$ cat config.mk
export PLATFORM = asap7
export DESIGN_NAME = writeback_stage_flat
export DESIGN_NICKNAME = d
export VERILOG_FILES = /design/src/rtl/writeback_stage_if.sv /design/src/rtl/writeback_stage.sv /design/src/flat_wrapper.sv
export SDC_FILE = /design/constraint.sdc
export NUM_CORES = 1
export LEC_CHECK = 0
export BUFFER_PORTS_ARGS = -buffer_cell BUFx2_ASAP7_75t_R
export CAP_MARGIN = 5
export CORE_MARGIN = 1
export CORE_UTILIZATION = 53
export CORNER = BC
export CTS_BUF_LIST = BUFx8_ASAP7_75t_R
export DETAILED_ROUTE_END_ITERATION = 10
export PLACE_DENSITY = 0.87
export SYNTH_ARGS = -nofsm -noshare
export SYNTH_HDL_FRONTEND = slang
export SYNTH_SLANG_ARGS = --single-unit
$ cat constraint.sdc
# times in ps, capacitances in fF
create_clock -name clk -period 380 [get_ports clk]
set_input_delay 57 -clock clk [delete_from_list [all_inputs] [get_ports clk]]
set_output_delay 57 -clock clk [all_outputs]
set_load 1 [all_outputs]
$ cat src/rtl/writeback_stage_if.sv
// rtl/writeback_stage_if.sv - MEM-to-WB instruction bus feeding writeback_stage
interface writeback_stage_if;
   logic        in_valid;
   logic        in_ready;
   logic        in_reg_write;
   logic        in_mem_to_reg;
   logic        in_link;
   logic [1:0]  in_load_size;
   logic        in_load_unsigned;
   logic [1:0]  in_addr_lo;
   logic [31:0] in_alu_result;
   logic [31:0] in_mem_rdata;
   logic [31:0] in_pc_plus4;
   logic [4:0]  in_write_reg;

   modport master (
      output in_valid, in_reg_write, in_mem_to_reg, in_link, in_load_size,
             in_load_unsigned, in_addr_lo, in_alu_result, in_mem_rdata,
             in_pc_plus4, in_write_reg,
      input  in_ready
   );

   modport slave (
      input  in_valid, in_reg_write, in_mem_to_reg, in_link, in_load_size,
             in_load_unsigned, in_addr_lo, in_alu_result, in_mem_rdata,
             in_pc_plus4, in_write_reg,
      output in_ready
   );
endinterface

$ cat src/rtl/writeback_stage.sv
// rtl/writeback_stage.sv - MEM/WB register and write-back formatter; WB_FWD_EN adds EX bypass outputs
module writeback_stage #(
   parameter int CNT_W = 32
) (
   input  logic             clk,
   input  logic             rst_n,
   input  logic             hold,
   input  logic             flush,
   writeback_stage_if.slave mem,
   output logic             RegWrite,
   output logic [4:0]       write_reg,
   output logic [31:0]      write_data,
   output logic [CNT_W-1:0] retire_count,
   output logic             misalign_err
`ifdef WB_FWD_EN
   ,
   output logic             fwd_valid,
   output logic [4:0]       fwd_reg,
   output logic [31:0]      fwd_data
`endif
);

   logic        s_valid;
   logic        s_reg_write;
   logic        s_mem_to_reg;
   logic        s_link;
   logic [1:0]  s_load_size;
   logic        s_load_unsigned;
   logic [1:0]  s_addr_lo;
   logic [31:0] s_alu_result;
   logic [31:0] s_mem_rdata;
   logic [31:0] s_pc_plus4;
   logic [4:0]  s_write_reg;

   logic        capture;
   logic        s_misaligned;
   logic [7:0]  ld_byte;
   logic [15:0] ld_half;
   logic [31:0] load_fmt;

   // Both flush and hold turn the incoming slot into a bubble.
   assign capture      = ~flush & ~hold;
   assign mem.in_ready = ~hold;

   always_ff @(posedge clk or negedge rst_n) begin
      if (!rst_n) begin
         s_valid         <= 1'b0;
         s_reg_write     <= 1'b0;
         s_mem_to_reg    <= 1'b0;
         s_link          <= 1'b0;
         s_load_size     <= 2'd0;
         s_load_unsigned <= 1'b0;
         s_addr_lo       <= 2'd0;
         s_alu_result    <= 32'd0;
         s_mem_rdata     <= 32'd0;
         s_pc_plus4      <= 32'd0;
         s_write_reg     <= 5'd0;
      end else if (capture) begin
         s_valid         <= mem.in_valid;
         s_reg_write     <= mem.in_reg_write;
         s_mem_to_reg    <= mem.in_mem_to_reg;
         s_link          <= mem.in_link;
         s_load_size     <= mem.in_load_size;
         s_load_unsigned <= mem.in_load_unsigned;
         s_addr_lo       <= mem.in_addr_lo;
         s_alu_result    <= mem.in_alu_result;
         s_mem_rdata     <= mem.in_mem_rdata;
         s_pc_plus4      <= mem.in_pc_plus4;
         s_write_reg     <= mem.in_write_reg;
      end else begin
         s_valid         <= 1'b0;
      end
   end

   // Reserved size 3 behaves as a word access for alignment and formatting.
   assign s_misaligned = s_mem_to_reg &
                         (((s_load_size == 2'd1) & s_addr_lo[0]) |
                          (s_load_size[1] & (s_addr_lo != 2'd0)));

   always_comb begin
      ld_byte = 8'd0;
      case (s_addr_lo)
         2'd0:    ld_byte = s_mem_rdata[7:0];
         2'd1:    ld_byte = s_mem_rdata[15:8];
         2'd2:    ld_byte = s_mem_rdata[23:16];
         default: ld_byte = s_mem_rdata[31:24];
      endcase
      ld_half = s_addr_lo[1] ? s_mem_rdata[31:16] : s_mem_rdata[15:0];
      case (s_load_size)
         2'd0:    load_fmt = {{24{~s_load_unsigned & ld_byte[7]}}, ld_byte};
         2'd1:    load_fmt = {{16{~s_load_unsigned & ld_half[15]}}, ld_half};
         default: load_fmt = s_mem_rdata;
      endcase
   end

   assign write_reg  = s_write_reg;
   assign write_data = s_link       ? s_pc_plus4 + 32'd4 :
                       s_mem_to_reg ? load_fmt : s_alu_result;
   assign RegWrite   = s_valid & s_reg_write & (s_write_reg != 5'd0) & ~s_misaligned;

   // Misaligned loads still retire; only their register write is dropped.
   always_ff @(posedge clk or negedge rst_n) begin
      if (!rst_n) begin
         retire_count <= '0;
         misalign_err <= 1'b0;
      end else begin
         if (s_valid && (retire_count != '1))
            retire_count <= retire_count + CNT_W'(1);
         if (s_valid && s_misaligned)
            misalign_err <= 1'b1;
      end
   end

`ifdef WB_FWD_EN
   assign fwd_valid = RegWrite;
   assign fwd_reg   = write_reg;
   assign fwd_data  = write_data;
`endif

endmodule

$ cat src/flat_wrapper.sv
// flat-port wrapper written by rule: the top's interface ports become plain ports
module writeback_stage_flat 
#(
   parameter int CNT_W = 32
)
  (clk, rst_n, hold, flush, RegWrite, write_reg, write_data, retire_count, misalign_err, mem_in_valid, mem_in_reg_write, mem_in_mem_to_reg, mem_in_link, mem_in_load_size, mem_in_load_unsigned, mem_in_addr_lo, mem_in_alu_result, mem_in_mem_rdata, mem_in_pc_plus4, mem_in_write_reg, mem_in_ready);
  writeback_stage_if mem_i ();
  input  logic clk;
  input  logic rst_n;
  input  logic hold;
  input  logic flush;
  output logic RegWrite;
  output logic [4:0] write_reg;
  output logic [31:0] write_data;
  output logic [CNT_W-1:0] retire_count;
  output logic misalign_err;
  input wire logic [$bits(mem_i.in_valid)-1:0] mem_in_valid;
  input wire logic [$bits(mem_i.in_reg_write)-1:0] mem_in_reg_write;
  input wire logic [$bits(mem_i.in_mem_to_reg)-1:0] mem_in_mem_to_reg;
  input wire logic [$bits(mem_i.in_link)-1:0] mem_in_link;
  input wire logic [$bits(mem_i.in_load_size)-1:0] mem_in_load_size;
  input wire logic [$bits(mem_i.in_load_unsigned)-1:0] mem_in_load_unsigned;
  input wire logic [$bits(mem_i.in_addr_lo)-1:0] mem_in_addr_lo;
  input wire logic [$bits(mem_i.in_alu_result)-1:0] mem_in_alu_result;
  input wire logic [$bits(mem_i.in_mem_rdata)-1:0] mem_in_mem_rdata;
  input wire logic [$bits(mem_i.in_pc_plus4)-1:0] mem_in_pc_plus4;
  input wire logic [$bits(mem_i.in_write_reg)-1:0] mem_in_write_reg;
  output wire logic [$bits(mem_i.in_ready)-1:0] mem_in_ready;
  assign mem_i.in_valid = mem_in_valid;
  assign mem_i.in_reg_write = mem_in_reg_write;
  assign mem_i.in_mem_to_reg = mem_in_mem_to_reg;
  assign mem_i.in_link = mem_in_link;
  assign mem_i.in_load_size = mem_in_load_size;
  assign mem_i.in_load_unsigned = mem_in_load_unsigned;
  assign mem_i.in_addr_lo = mem_in_addr_lo;
  assign mem_i.in_alu_result = mem_in_alu_result;
  assign mem_i.in_mem_rdata = mem_in_mem_rdata;
  assign mem_i.in_pc_plus4 = mem_in_pc_plus4;
  assign mem_i.in_write_reg = mem_in_write_reg;
  assign mem_in_ready = mem_i.in_ready;
  writeback_stage #(.CNT_W(CNT_W)) u_core (.clk(clk), .rst_n(rst_n), .hold(hold), .flush(flush), .mem(mem_i), .RegWrite(RegWrite), .write_reg(write_reg), .write_data(write_data), .retire_count(retire_count), .misalign_err(misalign_err));
endmodule
==> flow_summary.toml, run 1 <==
[power]
switchingPower_w = 0.000516
ir_drop_mv = 4.99
pwr-share-clk_pct = 31.3
p_leak_nw = 65.8
power_switching_share_pct = 34.3
p_int_w = 0.000988
pwr-share-seq_pct = 38.8
combPwrFrac_pct = 29.9
power_density_mw_per_mm2 = 10600

[placed_design]
place_hpwl_um = 2130
dpl_cell_area_um2 = 138
place_worst_setup_slack_ps = 71.5
port_buffers = 185
gp_congestion = 0.588
place_inst = 1192

[die]
die_h_um = 16.9
die-area_um2 = 285
start_util_pct = 54.3
die_x_um = 16.9
rows = 54
core_area_um2 = 217
io_pins = 186

[grt]
track_usage_pct = 11.8
grt_pass1_vias = 8299
grt_first_pass_wirelength_um = 4280
grt-ovfl-total = 0
grt_max_degree = 83

[drt]
ant_nets = 0
wl_m3_um = 1420
drt-m2-wl_um = 868
firstDrtPassIters = 4
drtIter0Drc = 284
drt_wl_total_um = 2760
wire_per_inst_um = 2.26
vias = 8881
avgViaCountPerCell = 7.26
drc = 0
route.m4.wl_um = 380

[clock_tree]
clockBufferDepth = 2
cts_tree = "done"
clock_latency_ps = 49
h-tree-depth = 4
cts_root_buffer = "BUFx8"
clk_pin_slew_ps = 15
numCtsBuffers = 17
postCtsHoldBufs = 0
cts_resized = 0
cts_setup_buffers = 0
cts_sinks = 143

[worst_setup_path]
crit_path_cell_trace = "OR5x2, OR4x1, OR4x1, XNOR2x1, OAI22x1, BUFx2"
crit_top_cell = "OR4x1"
r2r-start = "u_core.retire_count[26]"
critPathBufInv = 1
cp.arrival_ps = 310
cpPeakStageDelay_ps = 59
worstPathMaxFanout = 10
cp-start-kind = "register"
rr_endpoint = "u_core.retire_count[3]"
r2r_slack_ps = 123
required_ps = 323
reg2reg_depth = 5
critical_path.endpoint_type = "primary output"
critPathTopFamily = "simple AND/OR/NAND/NOR gates"
crit_slowest_cell = "DFFASRHQNx1"
worstSetupPathType = "reg2out"

[cells_and_area]
mostFrequentLayoutCells = "BUFx2 (184), DFFASRHQNx1 (143), TIEHIx1 (143)"
syn_to_final_growth_pct = 21.2
design_area_um2 = 142
final_common_cell = "BUFx2"
diodes = 0
finalNonFillerCells = 1223
drive_gt1_share_pct = 32.0
fin_nets = 1217
fillers = 1120

[sta]
max-slew-margin-rel_pct = 30.6
finalSetupTns_ps = 0
fin_ws_ps = 13.3
worst_slew_pin_slew_ps = 222
period_needed_ps = 367
hold_violations = 0
slew_viol_final = 0
period_share_pct = 96.5
hold_slack_ps = 18.4
rsz0062_at_grt = "no"
finalSetupViolations = 0
skew_ps = 4.23
clock.fmax_mhz = 2730

[status]
status = "completed"

[min_path]
min_to = "u_core.s_alu_result[0]"
hp-class = "in2reg"
holdPathStages = 2
worstHoldStart = "mem_in_alu_result[0]"

[synthesis]
synth.area.top_cells = "DFFASRHQNx1 (46%), AO21x1 (10%), NOR2x1 (7.0%)"
synth_warnings = 1
yosysTopAreaCell = "DFFASRHQNx1"
yosysUniqueCellTypes = 37
yosysSeqAreaShare_pct = 46.1
synth.avg_cell_area_um2 = 0.147
yosys_register_bits = 143
syn_area_um2 = 118
synth_top_flop_cell = "DFFASRHQNx1"
synthCells = 799
ys_async_sr_fraction_pct = 100
synth_top_area_share_pct = 46.1

[job]
drv_cap = 0
-- cell families after synthesis --
family                 after synthesis  share of synthesized area [%]
AND/OR/NAND/NOR                    249                           19.8
AO/OA/AOI/OAI                      258                           23.5
XOR/XNOR                            36                           4.97
flip-flops                         143                           46.1
other                                1                         0.0372
buffers and inverters              112                           5.61
-- how the worst max path moves through the flow --
| stage | from | end | depth (start not counted) |
|---|---|---|---|
| floorplan | u_core.s_pc_plus4[2] | write_data[29] | 6 |
| global placement | u_core.s_pc_plus4[2] | write_data[24] | 6 |
| detailed placement | u_core.s_pc_plus4[2] | write_data[24] | 6 |
| CTS | u_core.s_pc_plus4[2] | write_data[24] | 6 |
| global route | u_core.s_pc_plus4[2] | write_data[24] | 6 |
| finish | u_core.s_pc_plus4[2] | write_data[24] | 6 |
-- power by group through the flow --
stage / Clock, W / Combinational [W] / Sequential (W)
6_report: 0.000470 / 0.000450 / 0.000583
5_1_grt: 0.000490 / 0.000468 / 0.000587
4_1_cts: 0.000472 / 0.000448 / 0.000582
3_5_place_dp: 0 / 0.000447 / 0.000590
3_3_place_gp: 0 / 0.000443 / 0.000589
2_1_floorplan: 0 / 0.000342 / 0.000568
-- cells in the mapped netlist, types with 5 or more instances --
cell           n
INVx1         58
OAI22x1       17
NOR3x1         7
DFFASRHQNx1  143
AND2x2        35
OR2x2         12
NOR2x1        94
OA21x2        23
AOI21x1       11
OR5x1          8
BUFx2         52
OR4x1         27
OA211x2       14
AO221x1       14
NAND2x1       24
AO21x1       139
AO32x1         9
XNOR2x2       29
XNOR2x1        5
OR3x1         31
OA22x2         7
OAI21x1       13
-- layer usage --
metal,track usage [%],share of wire (%)
M7,0,0
M6,0,0
M5,2.67,3.5
M4,4.19,14
M3,25.0,51
M2,25.6,31
-- per-stage QoR --
| step | total power [W] | util (%) |
|---|---|---|
| 2_1_floorplan | 0.000910 | - |
| 3_3_place_gp | 0.00103 | 63.8 |
| 3_5_place_dp | 0.00104 | 63.8 |
| 4_1_cts | 0.00150 | 65.8 |
| 5_1_grt | 0.00155 | 65.8 |
| 6_report | 0.00150 | 65.8 |
-- final cells by class --
type                    instances  area (µm²)  area share (%)
well taps                     108        3.15            2.21
clock buffers                  20        3.50            2.46
clock inverters                11       0.802           0.563
flip-flops and latches        143        54.2            38.1
multi-input cells             543        56.7            39.9
tie cells                     143        6.25            4.39
repair buffers                197        15.2            10.7
inverters                      58        2.54            1.78
(Power assumes the default switching activity.)
==> inputs of run 2 (changes only) <==
--- a/config.mk
+++ b/config.mk
@@ -8,10 +8,13 @@
 export BUFFER_PORTS_ARGS = -buffer_cell BUFx2_ASAP7_75t_R
 export CAP_MARGIN = 5
+export CELL_PAD_IN_SITES_DETAIL_PLACEMENT = 0
+export CELL_PAD_IN_SITES_GLOBAL_PLACEMENT = 1
 export CORE_MARGIN = 1
-export CORE_UTILIZATION = 53
+export CORE_UTILIZATION = 49
 export CORNER = BC
 export CTS_BUF_LIST = BUFx8_ASAP7_75t_R
+export CTS_CLUSTER_DIAMETER = 20
 export DETAILED_ROUTE_END_ITERATION = 10
-export PLACE_DENSITY = 0.87
+export PLACE_DENSITY = 0.95
 export SYNTH_ARGS = -nofsm -noshare
 export SYNTH_HDL_FRONTEND = slang
==> constraint.sdc (replaced) <==
# times in ps, capacitances in fF
create_clock -name clk -period 380 [get_ports clk]
set_input_delay 95 -clock clk [delete_from_list [all_inputs] [get_ports clk]]
set_output_delay 95 -clock clk [all_outputs]
set_load 1 [all_outputs]
==> run 2 against run 1 <==
  * Critical endpoint unchanged
  * Non-clock buffer count grew 14
  * First-iteration DRC count is 13% lower
  * Final area increased by 0.73%
  * Flip-flop and latch count stayed put
  * Combinational power rose by 3%
  * Die area is 7.2% higher
  * Maximum frequency is 1.8% lower
  * Final cell count grew 1.7%
  * Wire length increased by 1.4%
==> flow_summary.toml, run 2 (same netlist as run 1, synthesis figures left out) <==
[worst_setup_path]
cpPeakStageDelay_ps = 50
critical_path.endpoint_type = "primary output"
required_ps = 285
crit_path_cell_trace = "OR5x2, OR4x2, OR4x1, XNOR2x1, OAI22x1, BUFx2"
critPathTopFamily = "simple AND/OR/NAND/NOR gates"
worstSetupPathType = "reg2out"
r2r_slack_ps = 130
cp-start-kind = "register"
crit_slowest_cell = "OR5x2"
worstPathMaxFanout = 8
critPathBufInv = 1
cp.arrival_ps = 279

[cells_and_area]
diodes = 0
final_common_cell = "BUFx2"
drive_gt1_share_pct = 33.0
mostFrequentLayoutCells = "BUFx2 (184), DFFASRHQNx1 (143), TIEHIx1 (143)"
utilization_pct = 60.3
fin_nets = 1231
syn_to_final_growth_pct = 22.0

[clock_tree]
clk_pin_slew_ps = 13
clock_latency_ps = 51
cts_sinks = 143
clockBufferDepth = 2
numCtsBuffers = 17
cts_tree = "done"
cts_root_buffer = "BUFx8"
h-tree-depth = 4

[sta]
fin_ws_ps = 6.42
finalSetupViolations = 0
period_needed_ps = 374
clock.fmax_mhz = 2680
worst_slew_pin_slew_ps = 139
max-slew-margin-rel_pct = 56.4
skew_ps = 7.00
hold_violations = 0
rsz0062_at_grt = "no"
slew_viol_final = 0
hold_slack_ps = 46.1
period_share_pct = 98.3
finalSetupTns_ps = 0

[power]
power_density_mw_per_mm2 = 10500
pwr-share-seq_pct = 38.2
pwr-share-clk_pct = 31.1
ir_drop_mv = 4.13
switchingPower_w = 0.000532
p_int_w = 0.000974
p_leak_nw = 66.7
power_switching_share_pct = 35.3
finalPower_w = 0.00151
combPwrFrac_pct = 30.7

[drt]
drt_wl_total_um = 2800
drc = 0
wire_per_inst_um = 2.25
vias = 8979
drtIter0Drc = 246
ant_nets = 0
firstDrtPassIters = 4
avgViaCountPerCell = 7.22

[die]
rows = 57
io_pins = 186
die_h_um = 17.5
die_x_um = 17.5
start_util_pct = 49.4
core_area_um2 = 238
die-area_um2 = 306

[placed_design]
place_hpwl_um = 2150
place_worst_setup_slack_ps = 39.4
port_buffers = 185
gp_congestion = 0.603

[grt]
grt-ovfl-total = 0
track_usage_pct = 11.1
grt_max_degree = 61
grt_pass1_vias = 8254
grt_first_pass_wirelength_um = 4290

[min_path]
hp-class = "in2async"

[job]
drv_cap = 0

[status]
status = "completed"
-- run 2: path summary, 6_finish.rpt --
path                                               from                      end  cells after the start
max in group asynchronous                         rst_n   u_core.s_alu_result[8]                      2
worst max register to register  u_core.retire_count[26]  u_core.retire_count[10]                      5
worst min register to register      u_core.misalign_err      u_core.misalign_err                      2
worst min-delay path                              rst_n   u_core.retire_count[2]                      1
min in group clk                    u_core.misalign_err      u_core.misalign_err                      2
worst max-delay path               u_core.s_pc_plus4[6]           write_data[24]                      6
-- run 2: repair_timing --
item	in CTS	in global routing
gates resized for setup	1	0
pin swaps	1	2
setup buffers	6	1
endpoints found under the setup margin	11	3
hold buffers	0	0
-- run 2: final cells by class --
| type | instances | area [µm²] |
|---|---|---|
| fillers | 1269 | 94.3 |
| multi-input cells | 543 | 56.8 |
| flip-flops and latches | 143 | 54.2 |
| repair buffers | 211 | 16.1 |
| tie cells | 143 | 6.25 |
| well taps | 114 | 3.32 |
| clock buffers | 18 | 3.15 |
| inverters | 58 | 2.54 |
| clock inverters | 14 | 1.12 |
-- run 2: power groups by stage --
stage | Sequential [W] | Clock (W) | Combinational, W
3_5_place_dp | 0.000586 | 0 | 0.000454
4_1_cts | 0.000574 | 0.000471 | 0.000461
2_1_floorplan | 0.000568 | 0 | 0.000342
6_report | 0.000576 | 0.000468 | 0.000463
3_3_place_gp | 0.000585 | 0 | 0.000451
5_1_grt | 0.000578 | 0.000489 | 0.000483
-- run 2: metrics by stage --
step	area, µm²	cells
global placement	138	1205
floorplan	124	941
global route	143	1244
detailed placement	138	1205
finish	143	1244
CTS	143	1243
-- run 2: metal layers --
metal | wire (µm) | vias up | track usage, %
M3 | 1380 | 683 | 22.6
M5 | 100 | 0 | 2.92
M6 | 0 | 0 | 0
M1 | - | 3273 | -
M2 | 965 | 4916 | 25.1
M4 | 354 | 107 | 3.98
M7 | 0 | - | 0
